`config.mk`:
```
export PLATFORM = ihp-sg13g2
export DESIGN_NAME = seven_seg_scanner
export DESIGN_NICKNAME = d
export VERILOG_FILES = /design/src/rtl/seven_seg_pkg.sv /design/src/rtl/seven_seg_scanner_hex_to_7seg.sv /design/src/rtl/seven_seg_scanner.sv
export SDC_FILE = /design/constraint.sdc
export NUM_CORES = 1
export LEC_CHECK = 0
export ABC_AREA = 0
export BUFFER_PORTS_ARGS = -buffer_cell sg13g2_buf_4
export CORE_AREA = 22 22 187 190
export DETAILED_ROUTE_END_ITERATION = 10
export DIE_AREA = 0 0 209 212
export PLACE_DENSITY = 0.84
export RECOVER_POWER = 50
export REMOVE_ABC_BUFFERS = 1
export SLEW_MARGIN = 10
export SYNTH_ARGS = -nofsm -noshare
export SYNTH_HDL_FRONTEND = slang
export SYNTH_SLANG_ARGS = --single-unit
```
`constraint.sdc`:
```
create_clock -name CLK100MHZ -period 3.7 [get_ports CLK100MHZ]
set_input_delay 0.37 -clock CLK100MHZ [delete_from_list [all_inputs] [get_ports CLK100MHZ]]
set_output_delay 0.37 -clock CLK100MHZ [all_outputs]
set_load 0.1 [all_outputs]
```
`src/rtl/seven_seg_pkg.sv`:
```
// seven_seg_pkg: segment bit positions and the active-low hex glyph table.
package seven_seg_pkg;
    localparam int SEG_A  = 0;
    localparam int SEG_B  = 1;
    localparam int SEG_C  = 2;
    localparam int SEG_D  = 3;
    localparam int SEG_E  = 4;
    localparam int SEG_F  = 5;
    localparam int SEG_G  = 6;
    localparam int SEG_DP = 7;

    localparam logic [7:0] SEG_OFF = 8'hFF;

    typedef logic [6:0] glyph_t;

    // bit 0 = a ... bit 6 = g, 0 = segment on; b and d are lowercase
    localparam glyph_t HEX_GLYPH [16] = '{
        7'h40, 7'h79, 7'h24, 7'h30, 7'h19, 7'h12, 7'h02, 7'h78,
        7'h00, 7'h10, 7'h08, 7'h03, 7'h46, 7'h21, 7'h06, 7'h0E
    };
endpackage

```
`src/rtl/seven_seg_scanner_hex_to_7seg.sv`:
```
// hex_to_7seg: combinational nibble to active-low a..g glyph.
module hex_to_7seg
    import seven_seg_pkg::*;
(
    input  logic [3:0] nibble,
    output glyph_t     seg
);
    assign seg = HEX_GLYPH[nibble];
endmodule

```
`src/rtl/seven_seg_scanner.sv`:
```
// seven_seg_scanner: multiplexed N-digit seven-segment driver with tear-free
// double-buffered load, per-digit dp/blank/blink and global PWM brightness.
module seven_seg_scanner
    import seven_seg_pkg::*;
#(
    parameter int NUM_DIGITS = 8,
    parameter int CLK_HZ     = 100_000_000,
    parameter int REFRESH_HZ = 1000,
    parameter int PWM_BITS   = 4,
    parameter int BLINK_HZ   = 2
) (
    input  logic                    CLK100MHZ,
    input  logic                    BTNC,
    input  logic [4*NUM_DIGITS-1:0] data,
    input  logic [NUM_DIGITS-1:0]   dp,
    input  logic [NUM_DIGITS-1:0]   blank,
    input  logic [NUM_DIGITS-1:0]   blink,
    input  logic                    load,
    input  logic [PWM_BITS-1:0]     brightness,
    output logic [NUM_DIGITS-1:0]   AN,
    output logic [7:0]              SD,
    output logic                    frame_tick
);
    localparam int DIV  = CLK_HZ / (REFRESH_HZ * NUM_DIGITS);
    localparam int HALF = CLK_HZ / (2 * BLINK_HZ);
    localparam int SW   = $clog2(DIV);
    localparam int BW   = HALF > 1 ? $clog2(HALF) : 1;
    localparam int IW   = NUM_DIGITS > 1 ? $clog2(NUM_DIGITS) : 1;

    typedef struct packed {
        logic [NUM_DIGITS-1:0]      blink;
        logic [NUM_DIGITS-1:0]      blank;
        logic [NUM_DIGITS-1:0]      dp;
        logic [NUM_DIGITS-1:0][3:0] data;
    } frame_t;

    frame_t          live;
    frame_t          stage;
    frame_t          active;
    logic [SW-1:0]   slot_cnt;
    logic [IW-1:0]   idx;
    logic [PWM_BITS-1:0] pwm_cnt;
    logic [BW-1:0]   blink_cnt;
    logic            blink_phase;
    logic            slot_last;
    logic            blink_last;
    logic            pwm_on;
    logic            lit;
    glyph_t          glyph;
    logic [7:0]      sd_lit;

    assign live       = {blink, blank, dp, data};
    assign slot_last  = slot_cnt == SW'(DIV - 1);
    assign blink_last = blink_cnt == BW'(HALF - 1);
    assign frame_tick = slot_last && idx == IW'(NUM_DIGITS - 1);
    assign pwm_on     = &brightness || pwm_cnt < brightness;
    assign lit        = pwm_on && !active.blank[idx] && !(active.blink[idx] && blink_phase);

    hex_to_7seg u_dec (
        .nibble (active.data[idx]),
        .seg    (glyph)
    );

    always_comb begin
        sd_lit              = SEG_OFF;
        sd_lit[SEG_G:SEG_A] = glyph;
        sd_lit[SEG_DP]      = !active.dp[idx];
    end

    always_ff @(posedge CLK100MHZ or posedge BTNC) begin
        if (BTNC) begin
            slot_cnt    <= '0;
            idx         <= '0;
            pwm_cnt     <= '0;
            blink_cnt   <= '0;
            blink_phase <= 1'b0;
            stage       <= '0;
            active      <= '0;
            AN          <= '1;
            SD          <= SEG_OFF;
        end else begin
            slot_cnt  <= slot_last ? '0 : slot_cnt + 1'b1;
            pwm_cnt   <= pwm_cnt + 1'b1;
            blink_cnt <= blink_last ? '0 : blink_cnt + 1'b1;
            if (slot_last)
                idx <= frame_tick ? '0 : idx + 1'b1;
            if (blink_last)
                blink_phase <= !blink_phase;
            if (load)
                stage <= live;
            // a load landing on the frame boundary bypasses staging so it is not lost
            if (frame_tick)
                active <= load ? live : stage;
            // slot_last precomputes the dark anti-ghost cycle that opens the next slot
            AN <= lit && !slot_last ? ~(NUM_DIGITS'(1) << idx) : '1;
            SD <= lit ? sd_lit : SEG_OFF;
        end
    end
endmodule

```
======== Yosys cells after proc, flatten, opt, wreduce, memory -nomap -nowiden ========
Memories as Yosys holds them, arrays and structs flattened.
Index checks and enable logic that the tools add are counted.
word-level totals
  flip-flop bits (word level) ............. 175
  memory bits (read-only) ................. 112
  output and inout port bits .............. 17
  word-level logic and storage cells ...... 71
  memories ................................ 1
memory list
  memory           depth  width  read ports  clocked after memory_dff  write ports  RTL line                            source
  (no name shown)  16     7      1           0                         0            seven_seg_scanner_hex_to_7seg.sv:8  assign seg = HEX_GLYPH[nibble];
cells by class
  add/sub/neg operators ................... 4
  magnitude comparators ................... 3
  equal/unequal tests ..................... 3
  shifts and indexed selects .............. 1
  muxes and demuxes ....................... 16
  bitwise operators ....................... 2
  reduce and logical (&&, ||, !) cells .... 12
operator list
  kind                     count
  $mux W56                 1
  $add A25 B1 Y25 const B  1
  $eq A25 B25 Y1 const B   1
  $mux W25                 1
  $mux W8                  2
  $add A14 B1 Y14 const B  1
  $eq A14 B14 Y1 const B   1
  $mux W14                 1
  $mux W7                  2
  $bmux W4 S3              1
  $bmux W1 S3              3
  $not A8 Y8               1
  $shl A1 B3 Y8 const A    1
  $ge A5 B5 Y1 const B     1
  $logic_and A1 B1 Y1      5
  $logic_not A1 Y1         5
  $not A4 Y5               1
  $add A4 B1 Y4 const B    1
  $lt A3 B4 Y1 const B     1
  $lt A4 B4 Y1             1
  $mux W4                  1
  $reduce_and A4 Y1        1
  $add A3 B1 Y3 const B    1
  $eq A3 B3 Y1 const B     1
  3 further kinds          5

======== Depth between registers and ports, before layout ========
Gate-level depths: netlist of run 1.
  depth after elaboration ................. 7
  depth in mapped cells ................... 10
  mapped depth without buffers ............ 6

======== Hierarchy ========
Synthesis of run 1 repeated with hierarchy kept, for this count alone.
unflattened totals
  cell total of the unflattened synthesis .. 586
  area, all modules ....................... 14094.0 µm²
modules (own cells, without submodules)
  module             times used  cells each  area each (µm²)  sequential area each (µm²)
  seven_seg_scanner  1           549         13684.1          8573.0
  hex_to_7seg        1           37          409.9            0.0

======== Worst setup path after synthesis of run 1 ========
OpenSTA, ideal clock, no wires.
  path type ............................... register to output
  start point ............................. register slot_cnt[9]
  end point ............................... output frame_tick
  data arrival time ....................... 1.396 ns
  required time ........................... 3.330 ns
  setup slack ............................. 1.934 ns
  cell stages (with the launch flop) ...... 11
  buffers on the path ..................... 5
  path through ............................ dfrbpq_1 -> buf_8 -> nor4_2 -> nand2_1 -> nor4_2 -> buf_8 -> nand4_1 -> buf_4 -> buf_16 -> buf_16 -> inv_1
between the ends
  cells in the longest elaborated chain, start to end .. 2
RTL lines
  item                    RTL line                 source
  from (decl)             seven_seg_scanner.sv:40  logic [SW-1:0] slot_cnt;
  from (signal assigned)  seven_seg_scanner.sv:82  slot_cnt <= slot_last ? '0 : slot_cnt + 1'b1;
  $eq A14 B14 Y1          seven_seg_scanner.sv:53  assign slot_last = slot_cnt == SW'(DIV - 1);
  $logic_and A1 B1 Y1     seven_seg_scanner.sv:55  assign frame_tick = slot_last && idx == IW'(NUM_DIGITS - 1);
  to (decl)               seven_seg_scanner.sv:22  output logic frame_tick
No other way between the ends.

======== Worst setup path in the final report of run 1 ========
  start point ............................. register slot_cnt[4]
  end point ............................... register active[19] (netlist name)
between the ends
  cells in the longest elaborated chain, start to end .. 2
RTL lines
  item                  RTL line                 source
  $eq A14 B14 Y1        seven_seg_scanner.sv:53
  $logic_and A1 B1 Y1   seven_seg_scanner.sv:55
  to (signal assigned)  seven_seg_scanner.sv:93  active <= load ? live : stage;
  to (decl)             seven_seg_scanner.sv:39  frame_t active;
No other way between the ends.
A chain may end at the register's enable or synchronous reset.

==> results.md, run 1 <==
* Status: complete, but fails checks
* Failing checks: max-fanout violations
* GPL Wtd Cong at 0.528
* Slowest CP cell: nor4_1
* Die area at roughly 44000 um^2
* Crit end category: register
* Max IR drop VDD at 2.70 mV
* Post-DP HPWL at between 15000 and 20000 um
* Die height at between 200 and 250 um
* Power Density at approximately 290 nW/um^2
* Critical Path Sink: active[19]
* Clk network pwr share at between 30% and 40%
* 1st-iter DRT viols at 223
* Worst setup path startpoint: slot_cnt[4]
* Worst slack, placed at ~1.6 ns
* Synth cell types at 33
* Int Pwr at between 4000 and 5000 uW
* PnR worst setup slack at between 1 and 1.5 ns
* Largest net degree at the start of global routing at 17
* Count leader, synth: dfrbpq_1
* # Taps at 0
* Syn Area/Cell at approximately 24 um^2
* Clock latency on the worst-skew pair at approximately 0.36 ns
* Delay of the slowest cell on the worst path at 0.55 ns
* First-pass DRT Iterations at 4
* Cts hold-fix bufs at 0
* Sw frac at 15.3%
* ANT nets after route at 0
* Fin cells at roughly 750
* Worst path cell trace: inv_1 -> nor4_1 -> nand2_1 -> nor4_1 -> nand4_1 -> buf_1 -> buf_1 -> buf_1 -> buf_1 -> mux2_1
* Worst-margin pin slew at about 0.67 ns
* Worst reg2reg path depth at 10
* Max-Slew Margin vs Limit at around 73%
* Root Driver: buf_8
* Clock skew at 0.00631 ns
* Core Area at 27400 um^2
* Initial Util at 51.4%
* Seq pwr share at approximately 56%
* Post-Place Cell Area at 15100 um^2
* Gr usage total at 6.70%
* Area growth syn-to-layout at 17.6%
* Fin area at approximately 17000 um^2
* Net count, final at about 800
* Pwr Total at 4770 uW
* Vias per std cell at between 6 and 7
* Post-CTS sizing at 0
* Flops & latches, synth at about 180
* Fin. Hold Viols at 0
* Multi-input logic area at 4730 um^2
* Initial antenna violation count at 0
* Overall die width at approximately 210 um
* Max-cap violations at 0
* Unrepaired setup endpoints after global routing: no
* Site row count at 44
* Arr. time, crit path at between 2 and 3 ns
* Yosys top cell by area: dfrbpq_1
* Maximum clock insertion buffer count at 3
* Max-fanout violation count at 1
* Crit path max fanout at 8
* Final Setup Violations at 0
* P_sw at around 730 uW
* Mapped Area at 14100 um^2
* Clk sink count at 175
* # IOs at 80
* CTS tree: built
* Top cells by area, synth: dfrbpq_1 61%, mux2_1 15%, mux4_1 2.4%, xor2_1 2.4%, xnor2_1 2.1%
* TritonCTS Buffers at 49
* IO Port Bufs at 79
* Min-Delay Path Class: in2reg
* DR vias at a little under 5000
* Detailed-route DRC error count at 0
* R2R Path Start: slot_cnt[4]
* Setup crit start kind: register
* Drt total wl at 22100 um
* Fillers at around 1200
* # Post-CTS Setup Buffers at 0
* Critical Setup Path Class: reg2reg
* Seq/Total Area, Yosys at 60.9%
* Diodes inserted at 0
* Reg2Reg Setup Slack at 1.28 ns
* Fin. max-slew vios at 0
* Critical path depth at 10
* First-pass GRT wire length at approximately 35000 um
* Tmin final at 2.42 ns
* Warnings from Yosys at 1
* Logic gate share of total power at under 10%
* Gr ovfl total at 0
* Register area at 8570 um^2
* Most used cell, CP: buf_1
* Crit path max-delay family: simple AND/OR/NAND/NOR gates
* Synth Flop Type: dfrbpq_1
* WP buf/inv at 5
* Share of post-route cells with drive strength above 1 at 16.1%
* Endpoint of the lowest-slack register-to-register path: active[19]
* Proportion of netlist area held by the largest area contributor at 60.9%
* Worst-path clk slew at ~0.030 ns
* LEAKAGE at a little over 0.8 uW
* H-tree levels at 5
* Avg WL per Cell at roughly 30 um
* Max Freq at between 400 and 500 MHz
* Vias in the first global route at around 5200
* Placed cells at between 600 and 700
* Post-synth top cells: 175 x dfrbpq_1, 120 x mux2_1, 33 x inv_1
* Mapped Cells at 582
* Worst EP required at around 4.0 ns
* Final worst-path cycle share at 65.5%
-- how the worst min path moves through the flow --
| stage | slack [ns] | end | depth (start not counted) | startpoint |
|---|---|---|---|---|
| 2_1_floorplan | 0.26 | blink_cnt[3] | 1 | blink_cnt[3] |
| 3_3_place_gp | 0.27 | blink_cnt[3] | 1 | blink_cnt[3] |
| 3_5_place_dp | 0.28 | blink_cnt[3] | 1 | blink_cnt[3] |
| 4_1_cts | 0.19 | stage[6] | 2 | data[6] |
| 5_1_grt | 0.18 | stage[6] | 2 | data[6] |
| 6_report | 0.22 | stage[27] | 2 | data[27] |
-- metrics by stage --
| step | TNS [ns] | util [%] | hold slack (ns) |
|---|---|---|---|
| floorplan | -11.01 | - | 0.261 |
| global placement | 0 | 55.1 | 0.272 |
| detailed placement | 0 | 55.1 | 0.280 |
| CTS | 0 | 60.9 | 0.186 |
| global route | 0 | 60.5 | 0.185 |
| finish | 0 | 60.5 | 0.217 |
-- final cells by class --
cell class                 instances  share of cell area, %
sequential                       175                   51.8
clock inverter                    15                  0.493
timing repair buffer             138                   8.98
clock buffer                      49                   9.08
inverter                          34                   1.15
multi-input combinational        336                   28.5
-- kinds of logic after synthesis --
kind of cell,after synthesis,synth area share (%)
DFF,175,60.9
and+or+nand+nor,135,9.09
muxes,129,17.9
buffers and inverters,71,5.42
xor gates and xnor gates,43,4.43
AOI/OAI and AO/OA,29,2.30
-- worst register-to-register path: stages (launching register included) --
cell and delay [ns]:
dfrbpq_1 0.21, inv_1 0.05, nor4_1 0.13, nand2_1 0.08
nor4_1 0.55, nand4_1 0.29, buf_1 0.21, buf_1 0.21
buf_1 0.19, buf_1 0.21, mux2_1 0.18
-- power groups by stage --
stage	sequential, uW	combinational, uW	clock, uW
6_report	2660	220	1880
3_5_place_dp	2680	225	0
2_1_floorplan	2700	136	0
4_1_cts	2660	228	1900
5_1_grt	2670	238	1980
3_3_place_gp	2680	220	0
-- sequential cells by signal (all words and copies together) (netlist names) --
name,cells
SD,8
idx,3
active,56
slot_cnt,14
blink_cnt,25
AN,8
blink_phase,1
pwm_cnt,4
stage,56
-- routing by layer --
metal   up-vias  wire (um)  track usage (%)
Metal3       80       9360             10.2
Metal1     2491          -                -
Metal5        -          0                0
Metal4        0        382                0
Metal2     2240      12300             17.5
-- cells in the final DEF (no fill, tap or decap), types with 4 or more instances in the layout --
| cell type | n |
|---|---|
| dfrbpq_1 | 175 |
| mux2_1 | 120 |
| buf_1 | 71 |
| buf_4 | 66 |
| inv_1 | 48 |
| buf_8 | 33 |
| nor2_1 | 30 |
| xor2_1 | 23 |
| xnor2_1 | 20 |
| nand2_1 | 19 |
| nand3_1 | 19 |
| buf_16 | 16 |
| nor4_1 | 14 |
| nand4_1 | 14 |
| mux4_1 | 9 |
| a21oi_1 | 9 |
| and2_1 | 8 |
| a21o_1 | 7 |
| nor2b_1 | 6 |
| a221oi_1 | 6 |
| and4_1 | 5 |
| nor3_1 | 5 |
| o21ai_1 | 5 |
| or2_1 | 4 |
No activity file was read; power rests on OpenSTA's default activity.
==> run 2: changes to the inputs <==
--- a/config.mk
+++ b/config.mk
@@ -7,10 +7,10 @@
 export LEC_CHECK = 0
 export ABC_AREA = 0
 export BUFFER_PORTS_ARGS = -buffer_cell sg13g2_buf_4
-export CORE_AREA = 22 22 187 190
+export CORE_AREA = 22 22 179 182
 export DETAILED_ROUTE_END_ITERATION = 10
-export DIE_AREA = 0 0 209 212
-export PLACE_DENSITY = 0.84
+export DIE_AREA = 0 0 201 204
+export PLACE_DENSITY = 0.88
 export RECOVER_POWER = 50
 export REMOVE_ABC_BUFFERS = 1
 export SLEW_MARGIN = 10
==> constraint.sdc (replaced) <==
create_clock -name CLK100MHZ -period 2.5 [get_ports CLK100MHZ]
set_input_delay 0.25 -clock CLK100MHZ [delete_from_list [all_inputs] [get_ports CLK100MHZ]]
set_output_delay 0.25 -clock CLK100MHZ [all_outputs]
set_load 0.1 [all_outputs]
==> run 2 against run 1 <==
Net effect: sequential share of layout area decreased by 0.54 points; the flow still finishes with violations (max-fanout violations); power is 49% higher; largest cell class unchanged; count of clock-buffer cells in the layout stayed put; non-clock buffer count grew 8.
==> results.md, run 2 (synthesis gave the netlist of run 1 again) <==
* Initial antenna violation count at 0 (unchanged)
* Unrepaired setup endpoints after global routing: no (unchanged)
* Setup crit start kind: register (unchanged)
* # IOs at 80 (unchanged)
* Detailed-route DRC error count at 0 (unchanged)
* Min-Delay Path Class: in2reg (unchanged)
* Max Freq at roughly 470 MHz
* ANT nets after route at 0 (unchanged)
* WP buf/inv at 2 (was 5)
* Worst EP required at 2.25 ns (was 3.95 ns)
* R2R Path Start: slot_cnt[9] (was slot_cnt[4])
* # Post-CTS Setup Buffers at 0 (unchanged)
* IO Port Bufs at 79 (unchanged)
* Arr. time, crit path at 1.88 ns (was 2.67 ns)
* Fin. Hold Viols at 0 (unchanged)
* Gr usage total at 8.06% (was 6.70%)
* LEAKAGE at 0.657 uW (was 0.822 uW)
* Crit path max fanout at 7 (was 8)
* Max-fanout violation count at 1 (unchanged)
* Final worst-path cycle share at between 80% and 90%
* Worst-path clk slew at 0.03 ns (about the same)
* Critical Setup Path Class: reg2out (was reg2reg)
* Leading registers by flop count: active x56, stage x56, blink_cnt x25 (unchanged)
* Worst Hold End: stage[42] (was stage[27])
* Post-CTS sizing at 0 (unchanged)
* Vias in the first global route at 5264 (was 5157)
* Net count, final at 805 (was 797)
* DR vias at 4953 (was 4811)
* Max-cap violations at 0 (unchanged)
* Crit path max-delay family: simple AND/OR/NAND/NOR gates (unchanged)
* Core Area at 24800 um^2 (was 27400 um^2)
* Power Density at 425 nW/um^2 (was 288 nW/um^2)
* Slowest CP cell: nand4_1 (was nor4_1)
* Worst slack, placed at 0.712 ns (was 1.58 ns)
* Hold path depth at 2 (unchanged)
* Fin. max-slew vios at 0 (unchanged)
* Failing checks: max-fanout violations (unchanged)
* Gr ovfl total at 0 (unchanged)
* Initial Util at 56.7% (was 51.4%)
* PnR worst setup slack at 0.375 ns (was 1.28 ns)
* H-tree levels at 5 (unchanged)
* Die area at 41000 um^2 (was 44300 um^2)
* Commonest cells after routing, fill and taps aside: 175 x dfrbpq_1, 120 x mux2_1, 78 x buf_4 (was 175 x dfrbpq_1, 120 x mux2_1, 71 x buf_1)
* Max IR drop VDD at 5.71 mV (was 2.70 mV)
* Status: complete, but fails checks (unchanged)
* TritonCTS Buffers at 49 (unchanged)
* Crit end category: output port (was register)
* Hold_sp: blank[2] (was data[27])
* Reg2Reg Setup Slack at 0.60 ns (was 1.28 ns)
* Area growth syn-to-layout at 18.8% (was 17.6%)
* GPL Wtd Cong at 0.551 (was 0.528)
* # Taps at 0 (unchanged)
* First-pass DRT Iterations at 4 (unchanged)
* 1st-iter DRT viols at 317 (was 223)
* Cts hold-fix bufs at 0 (unchanged)
* Clock skew at 0.00928 ns (was 0.00631 ns)
* Avg WL per Cell at 32.3 um (was 29.5 um)
* Maximum clock insertion buffer count at 3 (unchanged)
* Final Setup Violations at 0 (unchanged)
* CTS tree: built (unchanged)
* Max-Slew Margin vs Limit at 80.2% (was 73.3%)
* Overall die width at 201 um (was 209 um)
* Clk sink count at 175 (unchanged)
* Largest net degree at the start of global routing at 17 (unchanged)
* Delay of the slowest cell on the worst path at 0.48 ns (was 0.55 ns)
* Share of post-route cells with drive strength above 1 at 18.3% (was 16.1%)
* Worst path cell trace: nor4_2 -> nand2_1 -> nor4_2 -> nand4_1 -> inv_1 -> buf_4 (was inv_1 -> nor4_1 -> nand2_1 -> nor4_1 -> nand4_1 -> buf_1 -> buf_1 -> buf_1 -> buf_1 -> mux2_1)
* Most used cell, CP: nor4_2 (was buf_1)
* Clock latency on the worst-skew pair at 0.37 ns (was 0.36 ns)
* Die height at 204 um (was 212 um)
* Site row count at 42 (was 44)
* Most common cell after layout, fill and taps aside: dfrbpq_1 (unchanged)
* Endpoint of the lowest-slack register-to-register path: active[50] (was active[19])
* Diodes inserted at 0 (unchanged)
* Final core occ at 67.4% (was 60.5%)
* Post-DP HPWL at 17200 um (was 16600 um)
* First-pass GRT wire length at 37600 um (was 34900 um)
* Tmin final at around 2.1 ns
* Vias per std cell at 6.56 (was 6.44)
* Critical path depth at 6 (was 10)
* Root Driver: buf_8 (unchanged)
* Drt total wl at 24400 um (was 22100 um)
* Worst-margin pin slew at 0.497 ns (was 0.669 ns)
* Worst reg2reg path depth at 7 (was 10)
==> run 2: cell count changes in the layout (fill, tap and decap cells not counted) <==
cell	previous run	this run
buf_1	71	63
buf_2	0	4
buf_4	66	78
nor4_2	2	4
nor4_1	14	12
==> run 2: worst max path at each step <==
stage | start | end
floorplan | slot_cnt[4] | frame_tick
global placement | idx[0] | AN[3]
finish | slot_cnt[9] | frame_tick
detailed placement | slot_cnt[9] | active[50]
global route | slot_cnt[9] | frame_tick
CTS | slot_cnt[9] | frame_tick
==> run 2: cell type report <==
class	count	area [um^2]
fill	1008	8100
timing repair buffer	146	1640
clock buffer	49	1500
multi-input combinational	336	4750
sequential	175	8570
clock inverter	15	81.6
inverter	34	191
==> run 2: power breakdown <==
group	total, uW	switching [uW]	internal, uW
Combinational	342	179	163
Clock	2820	904	1920
Sequential	3950	38.0	3910
==> run 2: metal layers <==
| metal | GRT usage (%) | vias to the layer above | routed length [um] |
|---|---|---|---|
| Metal3 | 12.1 | 127 | 10200 |
| Metal4 | 0.0539 | 2 | 728 |
| Metal2 | 21.0 | 2317 | 13400 |
| Metal1 | - | 2507 | - |
| Metal5 | 0 | - | 7 |
==> run 2: worst reg2reg max path: cells and delay by family, from the launching register on <==
family	cells	stage delay [ns]
multiplexers	1	0.19
flip-flops	1	0.24
AND/OR/NAND/NOR	4	0.93
buffers and inverters	2	0.41
==> run 2: stage by stage <==
stage	hold slack [ns]	setup TNS [ns]	power [uW]	cell area, um^2	cells
6_report	0.0930	0	7110	16700	755
5_1_grt	0.0726	0	7270	16700	755
4_1_cts	0.0755	0	7120	16800	755
3_5_place_dp	0.287	0	4310	15200	691
3_3_place_gp	0.271	0	4300	15200	691
2_1_floorplan	0.261	-242.25	4190	13500	545
